<file path="src/rtl/rc_lagrange_up34_if.sv">
// rtl/rc_lagrange_up34_if.sv - sample/observation bundle for the 3:4 Lagrange up-converter
interface rc_lagrange_up34_if;
  logic signed [7:0] x_in;
  logic [3:0]        count_o;
  logic              ena_in_o;
  logic              y_valid_o;
  logic signed [8:0] f0_o;
  logic signed [8:0] f1_o;
  logic signed [8:0] f2_o;
  logic signed [8:0] f3_o;
  logic signed [8:0] y_out;

  modport master (
    output x_in,
    input  count_o, ena_in_o, y_valid_o, f0_o, f1_o, f2_o, f3_o, y_out
  );

  modport slave (
    input  x_in,
    output count_o, ena_in_o, y_valid_o, f0_o, f1_o, f2_o, f3_o, y_out
  );
endinterface

</file>
<file path="src/rtl/rc_lagrange_up34.sv">
// rtl/rc_lagrange_up34.sv - rational 3:4 up-converter, 6-tap line feeding 4 cubic-Lagrange phases
module rc_lagrange_up34 #(
  parameter int IL = 2,
  parameter int OL = 3,
  parameter int L  = 5
) (
  input logic              clk,
  input logic              reset,
  rc_lagrange_up34_if.slave bus
);

  logic [3:0]        count;
  logic signed [7:0] ibuf [0:IL];
  logic signed [7:0] x    [0:L];
  logic signed [8:0] f    [0:3];
  logic signed [8:0] obuf [0:OL];

  logic ena_in, ena_x, ena_ld, ena_sh;

  assign ena_in = (count == 4'd0) || (count == 4'd4) || (count == 4'd8);
  assign ena_x  = (count == 4'd11);
  assign ena_ld = (count == 4'd1);
  assign ena_sh = (count == 4'd4) || (count == 4'd7) || (count == 4'd10);

  // Four-tap dot product: 17b products, 19b sum, floor shift, low 9 bits kept.
  function automatic logic signed [8:0] fir4(
    input logic signed [7:0] a, input logic signed [7:0] b,
    input logic signed [7:0] c, input logic signed [7:0] d,
    input logic signed [8:0] ca, input logic signed [8:0] cb,
    input logic signed [8:0] cc, input logic signed [8:0] cd
  );
    logic signed [16:0] pa, pb, pc, pd;
    logic signed [18:0] acc;
    pa  = a * ca;
    pb  = b * cb;
    pc  = c * cc;
    pd  = d * cd;
    acc = {{2{pa[16]}}, pa} + {{2{pb[16]}}, pb} + {{2{pc[16]}}, pc} + {{2{pd[16]}}, pd};
    return 9'(acc >>> 8);
  endfunction

  always_ff @(posedge clk) begin
    if (reset) begin
      count <= 4'd0;
      for (int i = 0; i <= IL; i++) ibuf[i] <= '0;
      for (int i = 0; i <= L; i++)  x[i]    <= '0;
      for (int i = 0; i < 4; i++)   f[i]    <= '0;
      for (int i = 0; i <= OL; i++) obuf[i] <= '0;
    end else begin
      count <= (count == 4'd11) ? 4'd0 : count + 4'd1;

      if (ena_in) begin
        ibuf[0] <= bus.x_in;
        for (int i = 1; i <= IL; i++) ibuf[i] <= ibuf[i-1];
      end

      if (ena_x) begin
        for (int i = 0; i <= IL; i++) begin
          x[i]        <= ibuf[i];
          x[i+IL+1]   <= x[i];
        end
      end

      // x[5] is the oldest tap; phases sit at t = 1.00, 1.75, 2.50, 3.25.
      f[0] <= {x[4][7], x[4]};
      f[1] <= fir4(x[5], x[4], x[3], x[2], -9'sd10, 9'sd70, 9'sd210, -9'sd14);
      f[2] <= fir4(x[4], x[3], x[2], x[1], -9'sd16, 9'sd144, 9'sd144, -9'sd16);
      f[3] <= fir4(x[3], x[2], x[1], x[0], -9'sd14, 9'sd210, 9'sd70, -9'sd10);

      if (ena_ld) begin
        for (int i = 0; i <= OL; i++) obuf[i] <= f[i];
      end else if (ena_sh) begin
        for (int i = 0; i < OL; i++) obuf[i] <= obuf[i+1];
      end
    end
  end

  assign bus.count_o   = count;
  assign bus.ena_in_o  = ena_in;
  assign bus.y_valid_o = (count == 4'd2) || (count == 4'd5) || (count == 4'd8) || (count == 4'd11);
  assign bus.f0_o      = f[0];
  assign bus.f1_o      = f[1];
  assign bus.f2_o      = f[2];
  assign bus.f3_o      = f[3];
  assign bus.y_out     = obuf[0];

endmodule
</file>
<file path="src/flat_wrapper.sv">
// flat-port wrapper written by rule: the top's interface ports become plain ports
module rc_lagrange_up34_flat 
#(
  parameter int IL = 2,
  parameter int OL = 3,
  parameter int L  = 5
)
  (clk, reset, bus_x_in, bus_count_o, bus_ena_in_o, bus_y_valid_o, bus_f0_o, bus_f1_o, bus_f2_o, bus_f3_o, bus_y_out);
  rc_lagrange_up34_if bus_i ();
  input logic clk;
  input logic reset;
  input wire logic [$bits(bus_i.x_in)-1:0] bus_x_in;
  output wire logic [$bits(bus_i.count_o)-1:0] bus_count_o;
  output wire logic [$bits(bus_i.ena_in_o)-1:0] bus_ena_in_o;
  output wire logic [$bits(bus_i.y_valid_o)-1:0] bus_y_valid_o;
  output wire logic [$bits(bus_i.f0_o)-1:0] bus_f0_o;
  output wire logic [$bits(bus_i.f1_o)-1:0] bus_f1_o;
  output wire logic [$bits(bus_i.f2_o)-1:0] bus_f2_o;
  output wire logic [$bits(bus_i.f3_o)-1:0] bus_f3_o;
  output wire logic [$bits(bus_i.y_out)-1:0] bus_y_out;
  assign bus_i.x_in = bus_x_in;
  assign bus_count_o = bus_i.count_o;
  assign bus_ena_in_o = bus_i.ena_in_o;
  assign bus_y_valid_o = bus_i.y_valid_o;
  assign bus_f0_o = bus_i.f0_o;
  assign bus_f1_o = bus_i.f1_o;
  assign bus_f2_o = bus_i.f2_o;
  assign bus_f3_o = bus_i.f3_o;
  assign bus_y_out = bus_i.y_out;
  rc_lagrange_up34 #(.IL(IL), .OL(OL), .L(L)) u_core (.clk(clk), .reset(reset), .bus(bus_i));
endmodule
</file>
<file path="config.mk">
export PLATFORM = asap7
export DESIGN_NAME = rc_lagrange_up34_flat
export DESIGN_NICKNAME = d
export VERILOG_FILES = /design/src/rtl/rc_lagrange_up34_if.sv /design/src/rtl/rc_lagrange_up34.sv /design/src/flat_wrapper.sv
export SDC_FILE = /design/constraint.sdc
export NUM_CORES = 1
export LEC_CHECK = 0
export BUFFER_PORTS_ARGS = -buffer_cell BUFx2_ASAP7_75t_R
export CORE_MARGIN = 1.2
export CORE_UTILIZATION = 40
export CORNER = TC
export CTS_CLUSTER_SIZE = 30
export DETAILED_ROUTE_END_ITERATION = 8
export GPL_TIMING_DRIVEN = 1
export PLACE_DENSITY = 0.7
export SYNTH_ARGS = -nofsm -noshare
export SYNTH_HDL_FRONTEND = slang
export SYNTH_SLANG_ARGS = --single-unit
</file>
<file path="constraint.sdc">
# times in ps, capacitances in fF
create_clock -name clk -period 1350 [get_ports clk]
set_input_delay 135 -clock clk [delete_from_list [all_inputs] [get_ports clk]]
set_output_delay 135 -clock clk [all_outputs]
set_load 2 [all_outputs]
</file>
Yosys cells after proc, flatten, opt, wreduce, memory -nomap -nowiden
Memories as Yosys holds them, arrays and structs flattened.
Index checks and enable logic that the tools add are counted.
- register bits after elaboration: 4
- RAM bits: 144
- output and inout bits: 51
- memories: 4
- memory list (memory ; depth ; bits a word ; read ports ; clocked after memory_dff ; write ports ; line ; text):
    u_core.x ; 6 ; 8 ; 6 ; 0 ; 6 ; rc_lagrange_up34.sv:14 ; logic signed [7:0] x [0:L];
    u_core.f ; 4 ; 9 ; 4 ; 0 ; 4 ; rc_lagrange_up34.sv:15 ; logic signed [8:0] f [0:3];
    u_core.obuf ; 4 ; 9 ; 4 ; 0 ; 4 ; rc_lagrange_up34.sv:16 ; logic signed [8:0] obuf [0:OL];
    u_core.ibuf ; 3 ; 8 ; 3 ; 0 ; 3 ; rc_lagrange_up34.sv:13 ; logic signed [7:0] ibuf [0:IL];
- add/subtract/negate cells: 12
- multipliers: 10
- equal/unequal tests: 8
- multiplexer cells: 36
- bitwise operators: 20
- reductions and logical operators: 9
- operators by type and width (operator ; number):
    $add 17x17->17 ; 7
    $mux 9 ; 11
    $mux 8 ; 9
    $mul 8x4->12 const B ; 4
    $mul 8x8->16 const B ; 2
    $mul 8x7->15 const B ; 2
    $mul 8x5->13 const B ; 2
    $neg 8->13 ; 2
    $or 1x1->1 ; 20
    $add 13x16->17 ; 1
    $add 13x17->17 ; 1
    $mux 1 ; 16
    $eq 4x3->1 const B ; 3
    $eq 4x4->1 const B ; 3
    $logic_or 1x1->1 ; 7
    $add 4x1->4 const B ; 1
    $eq 4x1->1 const B ; 1
    $eq 4x2->1 const B ; 1
    $logic_not 4->1 ; 1
    $reduce_or 2->1 ; 1

Depth between registers and ports, before layout
Gate-level depths: netlist of the first run.
- word-level depth: 8
- depth in mapped cells: 29
- gate-level depth less buffers: 28

Worst setup path after synthesis of the first run
No wires, ideal clock.
- path kind: reg-to-reg
- start: mem u_core.x[2][0]
- end: mem u_core.f[3][7]
- setup time: 17.1 ps
- arrival time: 928.0 ps
- path slack: 404.8 ps
- cell stages (with the launch flop): 26
- path buffers: 1
- cell sequence: DFFHQNx1 BUFx2 XOR2x2 XNOR2x2 FAx1 OR3x1 AND2x2 FAx1 XNOR2x2 XNOR2x2 FAx1 INVx1 FAx1 XNOR2x2 NAND2x1 OR3x1 AND3x1 OA21x2 INVx1 FAx1 MAJx2 MAJx2 MAJx2 MAJx2 XNOR2x2 AND2x2
- RTL lines (what ; line):
    start: declaration ; rc_lagrange_up34.sv:14
    end: declaration ; rc_lagrange_up34.sv:15

==> results of run 1 <==
==> worst max path at each step <==
| stage | endpoint | depth (start not counted) |
|---|---|---|
| 2_1_floorplan | u_core.f[3][7] | 25 |
| 3_5_place_dp | u_core.f[3][7] | 24 |
| 4_1_cts | u_core.f[3][7] | 24 |
| 3_3_place_gp | u_core.f[3][7] | 24 |
| 5_1_grt | u_core.f[1][8] | 22 |
| 6_report | u_core.f[3][7] | 24 |
==> stage by stage <==
step	setup slack [ps]	instances	total power [uW]	util	hold slack [ps]
floorplan	405	1624	172	-	50.7
global placement	373	1747	176	0.412	52.5
detailed placement	362	1747	176	0.412	53.0
CTS	364	1777	341	0.427	49.7
global route	319	1778	347	0.428	51.0
finish	364	1778	339	0.428	52.0
==> kinds of logic (layout without fill, tap and decap cells) <==
group,Yosys count,in the layout
simple gates,391,391
xor+xnor,225,225
fa+ha+maj,183,183
buf+inv,365,355
compound gates,313,313
flops,147,147
==> where the power goes <==
group	switching, uW	internal (uW)	total, uW
combinational	16.5	14.3	31.0
clock	60.4	107	167
sequential	3.60	138	141
total	80.6	259	339
==> layout make-up <==
cell class	instances	area (um^2)
fill	2283	285
multi-input combinational	1112	141
sequential	147	42.9
inverter	260	11.5
clock buffer	22	6.58
timing repair buffer	65	5.22
tap	164	4.78
clock inverter	8	0.962
==> sequential cells by signal, summed over array words and instances (netlist names) <==
register	flops
u_core.obuf	36
u_core.f	35
u_core.ibuf	24
u_core.x	48
u_core.bus.count_o	4
==> worst max-delay path, cell delays in order (launching register included) <==
cell and delay (ps):
DFFHQNx1 99, XOR2x2 55, XNOR2x2 38, FAx1 73
OR3x1 51, AND2x2 33, FAx1 44, XNOR2x2 48
XNOR2x2 30, FAx1 39, INVx1 21, FAx1 99
XNOR2x2 45, NAND2x1 13, OR3x1 30, AND3x1 17
OA21x2 19, INVx1 13, FAx1 27, MAJx2 39
MAJx2 31, MAJx2 30, MAJx2 28, XNOR2x2 28
AND2x2 18
==> routing by layer <==
layer,vias up,wire length (um),share of wire
M4,36,354,0.092
M1,4881,-,-
M6,0,0,0
M3,635,1920,0.50
M2,7483,1540,0.40
M5,0,34,0.0088
M7,-,0,0
==> cells in the mapped netlist, drive strengths merged (45+ instances only) <==
master,n,share of area
INV,260,0.056
XNOR2,163,0.13
DFFHQN,147,0.21
FA,131,0.13
NAND2,124,0.053
BUF,105,0.041
OA211,105,0.060
AND2,87,0.037
XOR2,62,0.049
AO21,61,0.026
NOR2,53,0.023
MAJ,52,0.034
OR2,45,0.019
==> impl_metrics.csv, run 1 <==
group,metric,value,unit
layout,antennaDiodeCount,0,
synth,ys_types,42,
sta,rsz0062_at_grt,"false",
detailed_routing,num_vias,13035,
setup_path,cp_max_fo,13,
sta,setup_violations,0,
synth,syn_area,203,um^2
setup_path,r2r_cells,24,
cts,clock-sinks,147,
sta,fin_crit,986,ps
grt,use_m2,0.188,
setup_path,critPathKind,"flop to flop",
cts,clockBufferDepth,2,
synth,yosys_warnings,1,
grt,m4_usage,0.0191,
layout,final_cell_mix,"254 x INVx1, 160 x XNOR2x2, 147 x DFFHQNx1",
cts,cts_setup_buffers,0,
grt,grt_pass1_vias,12205,
floorplanning,die_area,623,um^2
sta,setup_tns,0,ps
cts,clk_pin_slew,13,ps
synth,ys_ff_latch,147,
sta,fin_crit_sh,0.731,
synth,synth_comb_area_leader,"compound AO/OA/AOI/OAI gates",
run,cap_violations,0,
cts,postCtsResizedCells,0,
floorplanning,core.rowCount,82,
sta,fmax,1010,MHz
placed_design,place.gp.congestion,0.586,
synth,async_reset_ff_frac,0,
cts,cts_tree,"done",
worst_hold_path,hold_class,"flop to flop",
cts,ctsHoldBuffers,0,
worst_hold_path,hold_start,"u_core.f[2][7]",
detailed_routing,routed_wl,3.85,mm
setup_path,endpoint_kind,"flop",
setup_path,r2r_setup_slack,364,ps
synth,synthFlopType,"DFFHQNx1",
worst_hold_path,min_path_cells,1,
layout,layout_commonest_cell,"INVx1",
power,ir_drop,875,uV
setup_path,crit_path_start,"u_core.x[2][0]",
synth,syn_inst,1624,
grt,busiest_layer,"M2",
floorplanning,ios,61,
cts,cts-root-buf,"BUFx8",
detailed_routing,dr.first_iter.drc_count,403,
floorplanning,core_area,497,um^2
floorplanning,start_util,0.409,
cts,cts-buffers-inserted,17,
sta,clock_skew,12.6,ps
cts,cts_max_level,4,
synth,synth_fp_nets,1765,
synth,synth_compound_area_frac,0.180,
layout,area_delta_synth_final,4.55,%
grt,gr-total-overflow,0,
setup_path,rr_endpoint,"u_core.f[3][7]",
outcome,outcome,"completed",
detailed_routing,via_per_inst,7.33,
synth,synth_xor_xnor_area_share,0.178,
synth,syn_area_per_cell,0.125,um^2
detailed_routing,post_drt_wl_per_cell,2.17,um
sta,hold_viol_final,0,
floorplanning,die_width,25.0,um
placed_design,hpwlAfterDp,3.08,mm
sta,slew_headroom,0.294,
detailed_routing,final_antenna_net_count,0,
layout,drive_gt1_frac,0.418,
cts,clock_latency,86,ps
synth,synthAdderAreaFrac,0.165,
synth,synth-simple-area-share,0.170,
detailed_routing,drcViolationCount,0,
layout,fin_nets,1744,
floorplanning,die_h,25.0,um
grt,grt_first_pass_wirelength,6.19,mm
synth,ys_seq_area_frac,0.211,
placed_design,placed_cell_area,205,um^2
layout,final_area,213,um^2
detailed_routing,dr.pass1.iters,4,
worst_hold_path,worstHoldEndpoint,"u_core.obuf[0][25]",
power,cellPowerDensity,1600,nW/um^2
setup_path,required,1414,ps
grt,grt_usage,0.0765,
sta,worst_pin_slew,226,ps
setup_path,worst_setup_path_start_kind,"flop",
grt,grt_use_m3,0.154,
power,power.leakage,0.236,uW
grt,grt_max_degree,98,
setup_path,worst_ep_arrival_time,1050,ps
setup_path,r2r_start,"u_core.x[2][0]",
sta,drv_slew,0,
placed_design,io_buffers,60,
(Power assumes the default switching activity.)
==> run 2: changes to the inputs <==
==> constraint.sdc (replaced) <==
# times in ps, capacitances in fF
create_clock -name clk -period 950 [get_ports clk]
set_input_delay 95 -clock clk [delete_from_list [all_inputs] [get_ports clk]]
set_output_delay 95 -clock clk [all_outputs]
set_load 2 [all_outputs]
==> run 2 against run 1 <==
Final area grew 2.1%. Largest power group unchanged. Die area is the same. Flip-flop and latch count unchanged. Setup slack got worse by 330 ps. Fmax is 7.2% higher. First-iteration DRC count shrank 21%. Largest cell class unchanged.
==> impl_metrics.csv, run 2 (synthesis results as in run 1) <==
group,metric,value,unit
outcome,outcome,"completed",
grt,grt_max_degree,90,
detailed_routing,drcViolationCount,0,
layout,regMostFlops,"u_core.x",
sta,fin_crit_sh,0.968,
floorplanning,ios,61,
cts,cts_max_level,4,
floorplanning,start_util,0.409,
detailed_routing,final_antenna_net_count,0,
layout,area_delta_synth_final,6.79,%
sta,fmax,1090,MHz
setup_path,worst_ep_arrival_time,983,ps
detailed_routing,dr.first_iter.drc_count,320,
detailed_routing,wl_m3,2.02,mm
grt,gr-total-overflow,0,
detailed_routing,routed_wl,3.98,mm
floorplanning,die_area,623,um^2
grt,grt_pass1_vias,12238,
setup_path,cp_max_fo,4,
sta,slew_headroom,0.270,
cts,clockBufferDepth,2,
floorplanning,core.rowCount,82,
detailed_routing,wl_m2,1.56,mm
cts,clk_pin_slew,15,ps
grt,grt_usage,0.0792,
sta,timing.hold.ws,48.7,ps
setup_path,endpoint_kind,"flop",
sta,hold_viol_final,0,
floorplanning,core_area,497,um^2
layout,multi_input_area,141,um^2
setup_path,cp_common_cell,"FAx1",
power,cellPowerDensity,2210,nW/um^2
layout,fin_util,0.437,
sta,fin_crit,920,ps
layout,layout_commonest_cell,"INVx1",
placed_design,hpwlAfterDp,3.21,mm
layout,final_cell_mix,"253 x INVx1, 160 x XNOR2x2, 147 x DFFHQNx1",
detailed_routing,num_vias,13181,
layout,final_area,217,um^2
floorplanning,die_width,25.0,um
setup_path,cp_slowest_cell,"FAx1",
placed_design,placed_cell_area,208,um^2
layout,antennaDiodeCount,0,
cts,clock_latency,84,ps
layout,largest_reg_flops,48,
run,cap_violations,0,
placed_design,io_buffers,60,
power,ir_drop,1320,uV
detailed_routing,wl_m4,359,um
sta,worst_pin_slew,233,ps
sta,drv_slew,0,
sta,rsz0062_at_grt,"false",
sta,setup_violations,0,
grt,grt_first_pass_wirelength,6.34,mm
power,power,480,uW
cts,clock-sinks,147,
sta,setup_tns,0,ps
cts,cts_tree,"done",
setup_path,required,1013,ps
power,power.leakage,0.244,uW
floorplanning,die_h,25.0,um
setup_path,max_stage_delay,72,ps
layout,fillers,2291,
detailed_routing,post_drt_wl_per_cell,2.18,um
detailed_routing,via_per_inst,7.21,
detailed_routing,dr.pass1.iters,6,
cts,cts-root-buf,"BUFx8",
cts,cts-buffers-inserted,17,
layout,top_regs,"u_core.x: 48 flops, u_core.obuf: 36 flops, u_core.f: 35 flops",
layout,drive_gt1_frac,0.436,
layout,regArea,42.9,um^2
worst_hold_path,hold_class,"flop to flop",
cts,ctsHoldBuffers,0,
sta,clock_skew,11.1,ps
layout,fin_nets,1792,
setup_path,critPathKind,"flop to flop",
placed_design,place.gp.congestion,0.589,
setup_path,worst_setup_path_start_kind,"flop",
==> run 2: changes by cell type in the layout (fill, tap and decap cells not counted) <==
cell,before,now
BUFx2,61,60
INVx2,5,6
BUFx10,1,3
INVx1,254,253
BUFx24,3,0
CKINVDCx5p33,1,3
INVx8,0,1
BUFx6f,1,0
INVx6,1,2
BUFx3,3,53
BUFx4f,1,0
CKINVDCx6p67,0,2
INVx5,3,1
==> run 2: path summary, 6_finish.rpt <==
path,startpoint,end,slack (ps),cells after the start
worst min-delay path,u_core.f[2][6],u_core.obuf[0][24],49,1
worst max-delay path,u_core.x[0][1],u_core.f[3][7],30,28
worst max register to register,u_core.x[0][1],u_core.f[3][7],30,28
worst min register to register,u_core.f[2][6],u_core.obuf[0][24],49,1
==> run 2: timing repair <==
item,4_1_cts,5_1_grt
gates cloned,0,0
setup endpoints to repair,1,1
pin swaps,1,5
resized for setup,0,1
setup buffers,0,6
==> run 2: report_power, final <==
part / total [uW] / internal (uW) / switching (uW) / leakage [uW]
combinational: 44.5 / 20.5 / 23.8 / 0.201
sequential: 200 / 195 / 4.99 / 0.0325
clock: 235 / 140 / 94.3 / 0.0110
==> run 2: worst max-delay path, delay by kind of cell, from the launching register on <==
kind	cells	cell delay (ps)
adder cells (fa/ha/maj)	10	401
XOR/XNOR	4	152
AND/OR/NAND/NOR	6	142
buffers and inverters	5	85
AO/OA/AOI/OAI	3	61
flip-flops	1	56
==> run 2: stage by stage <==
stage               std cells  worst slack (ps)
finish                   1828              30.0
global route             1828              1.32
CTS                      1822             0.458
detailed placement       1790              2.23
global placement         1790              14.9
floorplan                1624              4.82
==> run 2: final cells by class <==
type / count / share of cell area
clock inverter: 12 / 0.0109
timing repair buffer: 113 / 0.0415
inverter: 260 / 0.0529
multi-input combinational: 1112 / 0.648
clock buffer: 20 / 0.0273
tap: 164 / 0.0220
sequential: 147 / 0.197
==> run 2: routing by layer <==
layer	vias up	GRT usage	part of all wire
M7	-	0	0
M6	0	0	0
M5	0	0.0127	0.010
M4	47	0.0182	0.090
M3	617	0.162	0.51
M2	7538	0.191	0.39
M1	4979	-	-
